### src/rtl/pipe_pkg.sv
// Shared constants for the 5-stage RV64 pipeline: datapath width, ALU op codes, forwarding selects.
// Latency: n/a (constants only).
// Backpressure: n/a.
package pipe_pkg;

  localparam int XLEN = 64;
  localparam int REGW = 5;

  // ALU operation codes carried in id_ex_alu_ctrl
  localparam logic [3:0] ALU_AND  = 4'b0000;
  localparam logic [3:0] ALU_OR   = 4'b0001;
  localparam logic [3:0] ALU_ADD  = 4'b0010;
  localparam logic [3:0] ALU_SLL  = 4'b0011;
  localparam logic [3:0] ALU_XOR  = 4'b0100;
  localparam logic [3:0] ALU_SRL  = 4'b0101;
  localparam logic [3:0] ALU_SUB  = 4'b0110;
  localparam logic [3:0] ALU_SRA  = 4'b0111;
  localparam logic [3:0] ALU_SLT  = 4'b1000;
  localparam logic [3:0] ALU_SLTU = 4'b1001;

  // Operand source selects; 2'b11 is unused and falls back to the register value
  localparam logic [1:0] FWD_REG = 2'b00;
  localparam logic [1:0] FWD_WB  = 2'b01;
  localparam logic [1:0] FWD_MEM = 2'b10;

endpackage

### src/rtl/alu64.sv
// Combinational XLEN-bit ALU with zero flag.
// Latency: 0 cycles (pure combinational).
// Backpressure: none; output follows inputs.
//
// Ports:
//   i_op     ALU operation code (pipe_pkg ALU_*)
//   i_a/i_b  operands A and B
//   o_result result, modulo 2^XLEN; unknown op codes give 0
//   o_zero   high when o_result == 0
module alu64 #(
  parameter int XLEN = pipe_pkg::XLEN
) (
  input  logic [3:0]      i_op,
  input  logic [XLEN-1:0] i_a,
  input  logic [XLEN-1:0] i_b,
  output logic [XLEN-1:0] o_result,
  output logic            o_zero
);
  import pipe_pkg::*;

  localparam int SHW = $clog2(XLEN);

  logic [SHW-1:0] w_shamt;
  logic           w_lt_s;
  logic           w_lt_u;

  // Shifts only honour the low log2(XLEN) bits of operand B, as RV64 does.
  assign w_shamt = i_b[SHW-1:0];
  assign w_lt_s  = $signed(i_a) < $signed(i_b);
  assign w_lt_u  = i_a < i_b;

  always_comb begin
    o_result = '0;
    case (i_op)
      ALU_AND:  o_result = i_a & i_b;
      ALU_OR:   o_result = i_a | i_b;
      ALU_ADD:  o_result = i_a + i_b;
      ALU_SUB:  o_result = i_a - i_b;
      ALU_XOR:  o_result = i_a ^ i_b;
      ALU_SLL:  o_result = i_a << w_shamt;
      ALU_SRL:  o_result = i_a >> w_shamt;
      ALU_SRA:  o_result = XLEN'($signed(i_a) >>> w_shamt);
      ALU_SLT:  o_result = {{(XLEN-1){1'b0}}, w_lt_s};
      ALU_SLTU: o_result = {{(XLEN-1){1'b0}}, w_lt_u};
      default:  o_result = '0;
    endcase
  end

  assign o_zero = (o_result == '0);

endmodule

### src/rtl/ex_stage_fwd_alu.sv
// Execute stage: operand forwarding from EX/MEM and MEM/WB, ALU, branch target, EX/MEM register.
// Latency: 1 cycle from ID/EX inputs to ex_mem_* outputs; forward_a/forward_b are combinational.
// Backpressure: none; the EX/MEM register loads every cycle, flush turns the slot into a bubble.
//
// Ports:
//   clk, rst              clock (rising edge), asynchronous active-low reset
//   id_ex_*               ID/EX register contents for the instruction in EX
//   flush                 clears the control bits captured at the next edge
//   mem_wb_*              write-back value/destination/enable for the MEM/WB forward path
//   ex_mem_*              registered results, destination and control bits
//   forward_a/forward_b   operand source selects (debug visibility)
module ex_stage_fwd_alu #(
  parameter int XLEN = pipe_pkg::XLEN,
  parameter int REGW = pipe_pkg::REGW
) (
  input  logic            clk,
  input  logic            rst,
  input  logic [XLEN-1:0] id_ex_pc,
  input  logic [XLEN-1:0] id_ex_rd1,
  input  logic [XLEN-1:0] id_ex_rd2,
  input  logic [XLEN-1:0] id_ex_imm,
  input  logic [REGW-1:0] id_ex_rs1,
  input  logic [REGW-1:0] id_ex_rs2,
  input  logic [REGW-1:0] id_ex_rd,
  input  logic [3:0]      id_ex_alu_ctrl,
  input  logic            id_ex_alusrc,
  input  logic            id_ex_branch,
  input  logic            id_ex_memread,
  input  logic            id_ex_memwrite,
  input  logic            id_ex_memtoreg,
  input  logic            id_ex_regwrite,
  input  logic            flush,
  input  logic [XLEN-1:0] mem_wb_data,
  input  logic [REGW-1:0] mem_wb_rd,
  input  logic            mem_wb_regwrite,
  output logic [XLEN-1:0] ex_mem_alu_result,
  output logic [XLEN-1:0] ex_mem_store_data,
  output logic [XLEN-1:0] ex_mem_pc,
  output logic            ex_mem_zero,
  output logic [REGW-1:0] ex_mem_rd,
  output logic            ex_mem_branch,
  output logic            ex_mem_memread,
  output logic            ex_mem_memwrite,
  output logic            ex_mem_memtoreg,
  output logic            ex_mem_regwrite,
  output logic [1:0]      forward_a,
  output logic [1:0]      forward_b
);
  import pipe_pkg::*;

  // EX/MEM pipeline register
  logic [XLEN-1:0] r_alu_result;
  logic [XLEN-1:0] r_store_data;
  logic [XLEN-1:0] r_pc;
  logic            r_zero;
  logic [REGW-1:0] r_rd;
  logic            r_branch;
  logic            r_memread;
  logic            r_memwrite;
  logic            r_memtoreg;
  logic            r_regwrite;

  logic [1:0]      w_fwd_a;
  logic [1:0]      w_fwd_b;
  logic [XLEN-1:0] w_op_a;
  logic [XLEN-1:0] w_fwd_rs2;
  logic [XLEN-1:0] w_op_b;
  logic [XLEN-1:0] w_alu_result;
  logic            w_alu_zero;
  logic [XLEN-1:0] w_br_target;

  // Younger producer (EX/MEM) is checked first so it wins over MEM/WB.
  // x0 is hard-wired zero and must never forward; a flushed slot has
  // regwrite cleared and so never matches either.
  always_comb begin
    w_fwd_a = FWD_REG;
    if (r_regwrite && (r_rd != '0) && (r_rd == id_ex_rs1))
      w_fwd_a = FWD_MEM;
    else if (mem_wb_regwrite && (mem_wb_rd != '0) && (mem_wb_rd == id_ex_rs1))
      w_fwd_a = FWD_WB;
  end

  always_comb begin
    w_fwd_b = FWD_REG;
    if (r_regwrite && (r_rd != '0) && (r_rd == id_ex_rs2))
      w_fwd_b = FWD_MEM;
    else if (mem_wb_regwrite && (mem_wb_rd != '0) && (mem_wb_rd == id_ex_rs2))
      w_fwd_b = FWD_WB;
  end

  always_comb begin
    w_op_a = id_ex_rd1;
    case (w_fwd_a)
      FWD_WB:  w_op_a = mem_wb_data;
      FWD_MEM: w_op_a = r_alu_result;
      default: w_op_a = id_ex_rd1;
    endcase
  end

  always_comb begin
    w_fwd_rs2 = id_ex_rd2;
    case (w_fwd_b)
      FWD_WB:  w_fwd_rs2 = mem_wb_data;
      FWD_MEM: w_fwd_rs2 = r_alu_result;
      default: w_fwd_rs2 = id_ex_rd2;
    endcase
  end

  // Forwarded rs2 feeds the store data even when B takes the immediate.
  assign w_op_b      = id_ex_alusrc ? id_ex_imm : w_fwd_rs2;
  assign w_br_target = id_ex_pc + (id_ex_imm << 1);

  alu64 #(.XLEN(XLEN)) u_alu (
    .i_op     (id_ex_alu_ctrl),
    .i_a      (w_op_a),
    .i_b      (w_op_b),
    .o_result (w_alu_result),
    .o_zero   (w_alu_zero)
  );

  always_ff @(posedge clk or negedge rst) begin
    if (!rst) begin
      r_alu_result <= '0;
      r_store_data <= '0;
      r_pc         <= '0;
      r_zero       <= 1'b0;
      r_rd         <= '0;
      r_branch     <= 1'b0;
      r_memread    <= 1'b0;
      r_memwrite   <= 1'b0;
      r_memtoreg   <= 1'b0;
      r_regwrite   <= 1'b0;
    end else begin
      r_alu_result <= w_alu_result;
      r_store_data <= w_fwd_rs2;
      r_pc         <= w_br_target;
      r_zero       <= w_alu_zero;
      r_rd         <= id_ex_rd;
      r_branch     <= id_ex_branch   & ~flush;
      r_memread    <= id_ex_memread  & ~flush;
      r_memwrite   <= id_ex_memwrite & ~flush;
      r_memtoreg   <= id_ex_memtoreg & ~flush;
      r_regwrite   <= id_ex_regwrite & ~flush;
    end
  end

  assign ex_mem_alu_result = r_alu_result;
  assign ex_mem_store_data = r_store_data;
  assign ex_mem_pc         = r_pc;
  assign ex_mem_zero       = r_zero;
  assign ex_mem_rd         = r_rd;
  assign ex_mem_branch     = r_branch;
  assign ex_mem_memread    = r_memread;
  assign ex_mem_memwrite   = r_memwrite;
  assign ex_mem_memtoreg   = r_memtoreg;
  assign ex_mem_regwrite   = r_regwrite;
  assign forward_a         = w_fwd_a;
  assign forward_b         = w_fwd_b;

endmodule

### config.mk
export PLATFORM = ihp-sg13g2
export DESIGN_NAME = ex_stage_fwd_alu
export DESIGN_NICKNAME = d
export VERILOG_FILES = /design/src/rtl/pipe_pkg.sv /design/src/rtl/alu64.sv /design/src/rtl/ex_stage_fwd_alu.sv
export SDC_FILE = /design/constraint.sdc
export NUM_CORES = 2
export LEC_CHECK = 0
export BUFFER_PORTS_ARGS = -buffer_cell sg13g2_buf_2
export CORE_MARGIN = 17
export CORE_UTILIZATION = 45
export CTS_CLUSTER_DIAMETER = 200
export DETAILED_ROUTE_END_ITERATION = 7
export GPL_TIMING_DRIVEN = 0
export PLACE_DENSITY = 0.62
export REMOVE_ABC_BUFFERS = 1
export SKIP_LAST_GASP = 1
export SYNTH_ARGS = -nofsm -noshare
export SYNTH_HDL_FRONTEND = slang
export SYNTH_SLANG_ARGS = --single-unit
export TNS_END_PERCENT = 30
### constraint.sdc
create_clock -name clk -period 6 [get_ports clk]
set_input_delay 1.2 -clock clk [delete_from_list [all_inputs] [get_ports clk]]
set_output_delay 1.2 -clock clk [all_outputs]
set_load 0.05 [all_outputs]
# Word level (Yosys, flattened, before mapping)
# Cells that the tools add are included.
dict set report op_classes {
  add_sub_neg 3
  n_reduce_logical 10
  shift 3
  bitwise 9
  magnitude_cmp 2
  eq_ne 17
  muxes 8
}
# cell n
set op_table {}
lappend op_table {{64-bit one-hot mux with 10 select lines} 1}
lappend op_table {{64-bit one-hot mux with 2 select lines} 2}
lappend op_table {{64-bit adder} 2}
lappend op_table {{64-bit < comparator} 2}
lappend op_table {{64-bit bitwise AND} 1}
lappend op_table {{64-bit zero test} 1}
lappend op_table {{64-bit 2-to-1 mux} 1}
lappend op_table {{64-bit OR} 1}
lappend op_table {{64-bit by 6-bit left shift with 64-bit output} 1}
lappend op_table {{64-bit by 6-bit right shift with 64-bit output} 1}
lappend op_table {{64-bit by 6-bit >>> shifter with 64-bit output} 1}
lappend op_table {{64-bit subtractor} 1}
lappend op_table {{64-bit bitwise XOR} 1}
lappend op_table {{5-bit equality test} 4}
lappend op_table {{4-bit by 3-bit equality test with 1-bit output, second input constant} 4}
lappend op_table {{5-bit nonzero test} 2}
lappend op_table {{4-bit by 2-bit equality test with 1-bit output, second input constant} 2}
lappend op_table {{4-bit equality test, second input constant} 2}
lappend op_table {{1-bit logical AND} 6}
lappend op_table {{1-bit bitwise AND} 5}
lappend op_table {{2-bit by 1-bit equality test with 1-bit output, second input constant} 2}
lappend op_table {{2-bit equality test, second input constant} 2}
lappend op_table {{4-bit by 1-bit equality test with 1-bit output, second input constant} 1}
lappend op_table {{4-bit zero test} 1}
lappend op_table {{3 further kinds} 5}
dict set report word_totals {
  input_bits 354
  elab_cells 62
  reg_bits 203
  output_inout_bits 207
}

# Depth between registers and ports, before layout
dict set report depth {
  ltp_word 11
  ltp_mapped 35
  mapped_depth_nobuf 24
}

# Modules after synthesis
# A second synthesis with hierarchy kept.
dict set report hier_totals {
  cells_unflattened 5344
  area_unflattened_um2 65581.9
}
# mod n_inst cells_each area_per_inst_um2 seq_area_each_um2
set by_module_without_submodules {}
lappend by_module_without_submodules {alu64 1 3782 42421.6 0.0}
lappend by_module_without_submodules {ex_stage_fwd_alu 1 1562 23160.3 9944.7}

# Worst setup path before layout
# OpenSTA, ideal clock, no wires.
dict set report synth_timing {
  kind {input to register}
  start {input port mem_wb_rd[0]}
  end {register r_zero (netlist: ex_mem_zero)}
  setup_ps 134
  n_path_buf 9
  stages 32
  path_slack_ps 903
  t_required_ps 5866
  t_arrival_ps 4963
  cell_sequence {buf_8 -> nor4_2 -> a221oi_1 -> buf_4 -> nand2_1 -> buf_4 -> buf_16 -> buf_8 -> buf_8 -> buf_8 -> mux2_1 -> a21o_1 -> buf_4 -> mux4_1 -> mux2_1 -> buf_2 -> and2_1 -> a21o_1 -> a221oi_1 -> nand3_1 -> nor4_2 -> nand4_1 -> nor4_2 -> nand4_1 -> nor4_1 -> and4_1 -> nand4_1 -> nor4_1 -> nand4_1 -> or4_1 -> or4_1 -> nor4_2}
}
dict set report synth_between {
  elab_chain_len 11
  elab_cells_between_ends 29
  cone_classes {add/sub (2); order compare (2); eq/ne (6); shift (3); mux (8); bitwise (3); reduce/logical (5)}
}
# item line
set synth_lines {}
lappend synth_lines {{start: declaration} ex_stage_fwd_alu.sv:34} ;# input logic [REGW-1:0] mem_wb_rd,
lappend synth_lines {{5-bit nonzero test} {ex_stage_fwd_alu.sv:79, ex_stage_fwd_alu.sv:87}}
lappend synth_lines {{1-bit logical AND} {ex_stage_fwd_alu.sv:79, ex_stage_fwd_alu.sv:87}}
lappend synth_lines {{1-bit logical AND} ex_stage_fwd_alu.sv:87} ;# else if (mem_wb_regwrite && (mem_wb_rd != '0) && (mem_wb_rd == id_ex_rs2))
lappend synth_lines {{1-bit 2-to-1 mux} ex_stage_fwd_alu.sv:87}
lappend synth_lines {{2-bit 2-to-1 mux} ex_stage_fwd_alu.sv:85} ;# if (r_regwrite && (r_rd != '0) && (r_rd == id_ex_rs2))
lappend synth_lines {{2-bit equality test / 2-bit by 1-bit equality test with 1-bit output (equally long branches)} ex_stage_fwd_alu.sv:102} ;# case (w_fwd_b)
lappend synth_lines {{64-bit one-hot mux with 2 select lines} ex_stage_fwd_alu.sv:102}
lappend synth_lines {{64-bit 2-to-1 mux} ex_stage_fwd_alu.sv:110} ;# assign w_op_b = id_ex_alusrc ? id_ex_imm : w_fwd_rs2;
lappend synth_lines {{64-bit subtractor, or another cell as far along} alu64.sv:38} ;# ALU_SUB: o_result = i_a - i_b;
lappend synth_lines {{64-bit one-hot mux with 10 select lines (*)} alu64.sv:34} ;# case (i_op)
lappend synth_lines {{net u_alu.o_result[6]} alu64.sv:16} ;# output logic [XLEN-1:0] o_result,
lappend synth_lines {{64-bit zero test (*)} alu64.sv:49} ;# assign o_zero = (o_result == '0);
lappend synth_lines {{net u_alu.o_zero} alu64.sv:17} ;# output logic o_zero
lappend synth_lines {{end signal: assignment} ex_stage_fwd_alu.sv:137} ;# r_zero <= w_alu_zero;
lappend synth_lines {{end: declaration} ex_stage_fwd_alu.sv:55} ;# logic r_zero;
# Mark *: on every way through the listed nets, which the timed path passes. The rest lies on a longest branch.

# Final worst setup path
dict set report layout_timing {
  start {input port mem_wb_rd[2]}
  end {register r_zero (netlist: ex_mem_zero)}
}
dict set report layout_between {
  elab_chain_len 11
  elab_cells_between_ends 29
  cone_classes {add/sub (2); order compare (2); eq/ne (6); shift (3); mux (8); bitwise (3); reduce/logical (5)}
}
# item line
set layout_lines {}
lappend layout_lines {{5-bit nonzero test} {ex_stage_fwd_alu.sv:79, ex_stage_fwd_alu.sv:87}}
lappend layout_lines {{1-bit logical AND} {ex_stage_fwd_alu.sv:79, ex_stage_fwd_alu.sv:87}}
lappend layout_lines {{1-bit logical AND} ex_stage_fwd_alu.sv:87}
lappend layout_lines {{1-bit 2-to-1 mux} ex_stage_fwd_alu.sv:87}
lappend layout_lines {{2-bit 2-to-1 mux} ex_stage_fwd_alu.sv:85}
lappend layout_lines {{2-bit equality test / 2-bit by 1-bit equality test with 1-bit output (equally long branches)} ex_stage_fwd_alu.sv:102}
lappend layout_lines {{64-bit one-hot mux with 2 select lines} ex_stage_fwd_alu.sv:102}
lappend layout_lines {{64-bit 2-to-1 mux} ex_stage_fwd_alu.sv:110}
lappend layout_lines {{64-bit subtractor, or another cell as far along} alu64.sv:38}
lappend layout_lines {{64-bit one-hot mux with 10 select lines (*)} alu64.sv:34}
lappend layout_lines {{64-bit zero test (*)} alu64.sv:49}
lappend layout_lines {{net u_alu.o_zero} alu64.sv:17}
# Marked as above.

==> summary.md <==
| Metric | Value |
|---|---|
| Status | `complete, but fails checks` |
| Failing checks | `negative setup slack` |
| ANT cells | `0` |
| Initial antenna violation count | `1` |
| GP Congestion | `0.611` |
| Worst VDD drop | `3.59 mV` |
| Normalized max-slew margin | `67.2%` |
| Worst setup path startpoint | `mem_wb_rd[2]` |
| WL Metal4 | `32000 um` |
| Stages on worst setup path | `34` |
| CP delay by family, top | `simple AND/OR/NAND/NOR gates` |
| Worst Path Arrival | `6.69 ns` |
| Drt drc | `0` |
| Final setup fails | `2` |
| Reg2reg start | `ex_mem_rd[2]$_DFF_PN0_` |
| Internal | `4.03 mW` |
| Clock-pin slew on the worst setup and hold paths | `0.03 ns` |
| Max Cap Violations | `0` |
| Sw frac | `38.1%` |
| Wire per inst | `41.2 um` |
| Slowest stage delay, CP | `0.36 ns` |
| R2R Setup Slk | `0.12 ns` |
| Final Util | `51.4%` |
| Clock Power Share | `19.9%` |
| Fin Setup TNS | `-0.760 ns` |
| H-tree Lvls | `2` |
| Layout cell share with drive strength beyond 1 | `16.5%` |
| Total Power | `6.52 mW` |
| CTS tree | `built` |
| Hold_ws | `0.327 ns` |
| Critical path buffers and inverters | `11` |
| GRT overflow | `0` |
| IO Pins | `561` |
| Num rows | `98` |
| CTS Buf Count | `31` |
| Final min period | `6.55 ns` |
| Synth warnings | `1` |
| Global-route wire length before repair | `331000 um` |
| Drt first pass iters | `5` |
| Synth cell types | `41` |
| Setup crit end kind | `flip-flop` |
| Final nets | `6167` |
| Syn Std Cell Area | `62900 sq um` |
| Final Skew | `0.0102 ns` |
| Vias in the first global route | `39500` |
| Max-fanout violation count | `0` |
| Syn Area/Cell | `12.2 sq um` |
| Die X | `408 um` |
| Final instance area | `71100 sq um` |
| Core ar. | `138000 sq um` |
| Power per Cell Area | `91.7 nW/um^2` |
| Cts hold-fix bufs | `0` |
| Clk root buf | `buf_16` |
| Final period util | `109%` |
| Fillers | `8479` |
| FF+latch count, synth | `203` |
| Worst-path maximum fanout | `8` |
| RR Endpoint | `ex_mem_zero$_DFF_PN0_` |
| Via count | `43100` |
| CP Capture Point | `ex_mem_zero$_DFF_PN0_` |
| Worst reg2reg path depth | `30` |
| Most frequent CP cell | `nor4_2` |
| Metal3 Routed Length | `106000 um` |
| Hold Vio Cnt, Final | `0` |
| Area delta synth->final | `13.0%` |
| DRT iter0 DRCs | `4862` |
| Tap Count | `0` |
| Max-slew violations | `0` |
| HP Start | `ex_mem_alu_result[6]$_DFF_PN0_` |
| DR vias/cell | `7.42` |
| Drt total wl | `239000 um` |
| Seq/Total Area, Yosys | `15.8%` |
| Synth Instances | `5176` |
| CP Class | `input pin to flip-flop` |
| Sequential share of power | `32.3%` |
| Metal2 wire length | `98200 um` |
| Fmax | `0.153 GHz` |
| Clock Tree Buf Depth | `3` |
| Final ANT Viol Nets | `0` |
| CTS sink count | `203` |
| Slowest cell on the critical path | `nor4_2` |
| Clock latency on the worst-skew pair | `0.28 ns` |
| Combinational power share | `47.8%` |
| Die area | `166000 sq um` |
| Top_reg_cell synth | `dfrbpq_1` |
| Initial Util | `45.5%` |
| Worst endpoint required time | `6.14 ns` |
| Critical path launch point type | `input pin` |
| Post-DP Area | `64600 sq um` |
| Port Buffers | `560` |
| Largest net degree at the start of global routing | `9` |
| Hold Path Class | `flip-flop to flip-flop` |
| GRT Total Usage | `17.8%` |
| Final WS setup | `-0.553 ns` |
| Post-DP HPWL | `198000 um` |
| Overall die height | `408 um` |
| Unrepaired setup endpoints after global routing | `true` |
| NetSw | `2.49 mW` |
| Actual slew at the worst max-slew pin | `0.823 ns` |
| P_leak | `4580 nW` |
-- registers in the layout, indices dropped and copies added, names as in the netlist, 5 cells and up --
| signal | count |
|---|---|
| ex_mem_alu_result | 64 |
| ex_mem_pc | 64 |
| ex_mem_store_data | 64 |
| ex_mem_rd | 5 |
-- routing by layer --
metal / global-route usage, % / share of wire (%) / up-vias
Metal1: - / - / 19500
Metal2: 39.5 / 41 / 20100
Metal3: 28.9 / 44 / 3240
Metal4: 3.50 / 13 / 258
Metal5: 0.400 / 1.3 / -
-- final cells by class --
| class | count | area (sq um) | area share [%] |
|---|---|---|---|
| flip-flops and latches | 203 | 9940 | 14.0 |
| inverters | 139 | 771 | 1.08 |
| multi-input cells | 4063 | 45100 | 63.5 |
| clock buffers | 34 | 1540 | 2.17 |
| repair buffers | 1375 | 13700 | 19.3 |
-- through the flow --
step                      worst slack, ns  std cells
after detailed placement            -3.85       5508
after global placement              -8.69       4965
final                              -0.553       5814
after global routing               -0.586       5814
after CTS                          -0.386       5737
after floorplan                     -3.59       4405
-- power by group through the flow --
stage / combinational (mW) / clock (mW) / sequential, mW
global route: 3.28 / 1.36 / 2.12
detailed placement: 2.77 / 0 / 2.12
CTS: 2.94 / 1.30 / 2.11
floorplan: 1.61 / 0 / 2.42
global placement: 2.86 / 0 / 2.13
finish: 3.12 / 1.30 / 2.11
-- kinds of logic (layout without fill, tap and decap cells) --
group / Yosys count / after routing / share of synthesized area (%)
AOI/OAI and AO/OA: 1457 / 1457 / 23.7
xor gates and xnor gates: 243 / 243 / 5.60
buffers and inverters: 910 / 1548 / 12.9
DFF: 203 / 203 / 15.8
muxes: 409 / 409 / 15.2
and+or+nand+nor: 1954 / 1954 / 26.7
-- worst min-delay path by stage --
stage / end / slack [ns] / depth (start not counted)
3_3_place_gp: ex_mem_store_data[14]$_DFF_PN0_ / 0.30 / 2
5_1_grt: ex_mem_store_data[14]$_DFF_PN0_ / 0.34 / 2
4_1_cts: ex_mem_store_data[14]$_DFF_PN0_ / 0.32 / 2
3_5_place_dp: ex_mem_store_data[14]$_DFF_PN0_ / 0.31 / 2
2_1_floorplan: ex_mem_store_data[14]$_DFF_PN0_ / 0.43 / 2
6_report: ex_mem_store_data[6]$_DFF_PN0_ / 0.33 / 2
-- synthesized netlist by cell type (12+ instances only) --
library cell	count	area share (%)
o21ai_1	570	8.2
nand2_1	552	6.4
nor2_1	514	5.9
a21oi_1	454	6.5
buf_1	441	5.1
mux2_1	301	8.7
dfrbpq_1	203	16
buf_2	200	2.9
xnor2_1	169	3.9
a221oi_1	167	3.9
a21o_1	153	3.1
and2_1	143	2.1
inv_1	137	1.2
nand3_1	124	1.8
nor3_1	115	1.7
mux4_1	108	6.5
a22oi_1	99	1.7
nand2b_1	99	1.4
buf_4	85	2.0
or2_1	82	1.2
xor2_1	74	1.7
nor4_1	53	0.92
nand4_1	48	0.83
nor2b_1	45	0.65
buf_8	42	1.6
and3_1	40	0.81
and4_1	32	0.74
or3_1	27	0.54
nand3b_1	22	0.44
or4_1	17	0.39
a21oi_2	13	0.30
nor4_2	12	0.42
-- what timing repair did --
action,CTS,global route
pin swaps,75,78
resized for setup,342,167
setup buffers,203,104
endpoints found under the setup margin,65,11
-- cells in the final DEF, fill, tap and decap left out, types with 10 or more instances in the layout --
cell | synthesis | final
buf_2 | 200 | 658
buf_1 | 441 | 571
o21ai_1 | 570 | 570
nand2_1 | 552 | 545
nor2_1 | 514 | 503
a21oi_1 | 454 | 441
mux2_1 | 301 | 293
dfrbpq_1 | 203 | 203
xnor2_1 | 169 | 169
a221oi_1 | 167 | 167
a21o_1 | 153 | 146
and2_1 | 143 | 142
inv_1 | 137 | 135
nand3_1 | 124 | 124
nor3_1 | 115 | 112
mux4_1 | 108 | 108
a22oi_1 | 99 | 99
nand2b_1 | 99 | 99
or2_1 | 82 | 77
xor2_1 | 74 | 74
buf_8 | 42 | 70
buf_16 | 3 | 62
nand4_1 | 48 | 48
buf_4 | 85 | 48
nor4_1 | 53 | 46
nor2b_1 | 45 | 43
and3_1 | 40 | 40
and4_1 | 32 | 31
or3_1 | 27 | 27
a21oi_2 | 13 | 26
nand3b_1 | 22 | 22
nor2_2 | 10 | 21
nor4_2 | 12 | 19
or4_1 | 17 | 17
nand2_2 | 8 | 15
nor3_2 | 7 | 10
-- worst register-to-register path, delay by kind of cell, from the launching register on --
family | cells | stage delay (ns)
and+or+nand+nor | 18 | 3.68
buffers and inverters | 7 | 0.98
muxes | 2 | 0.49
AOI/OAI and AO/OA | 3 | 0.38
DFF | 1 | 0.23
Power figures use the tool's default switching activity.
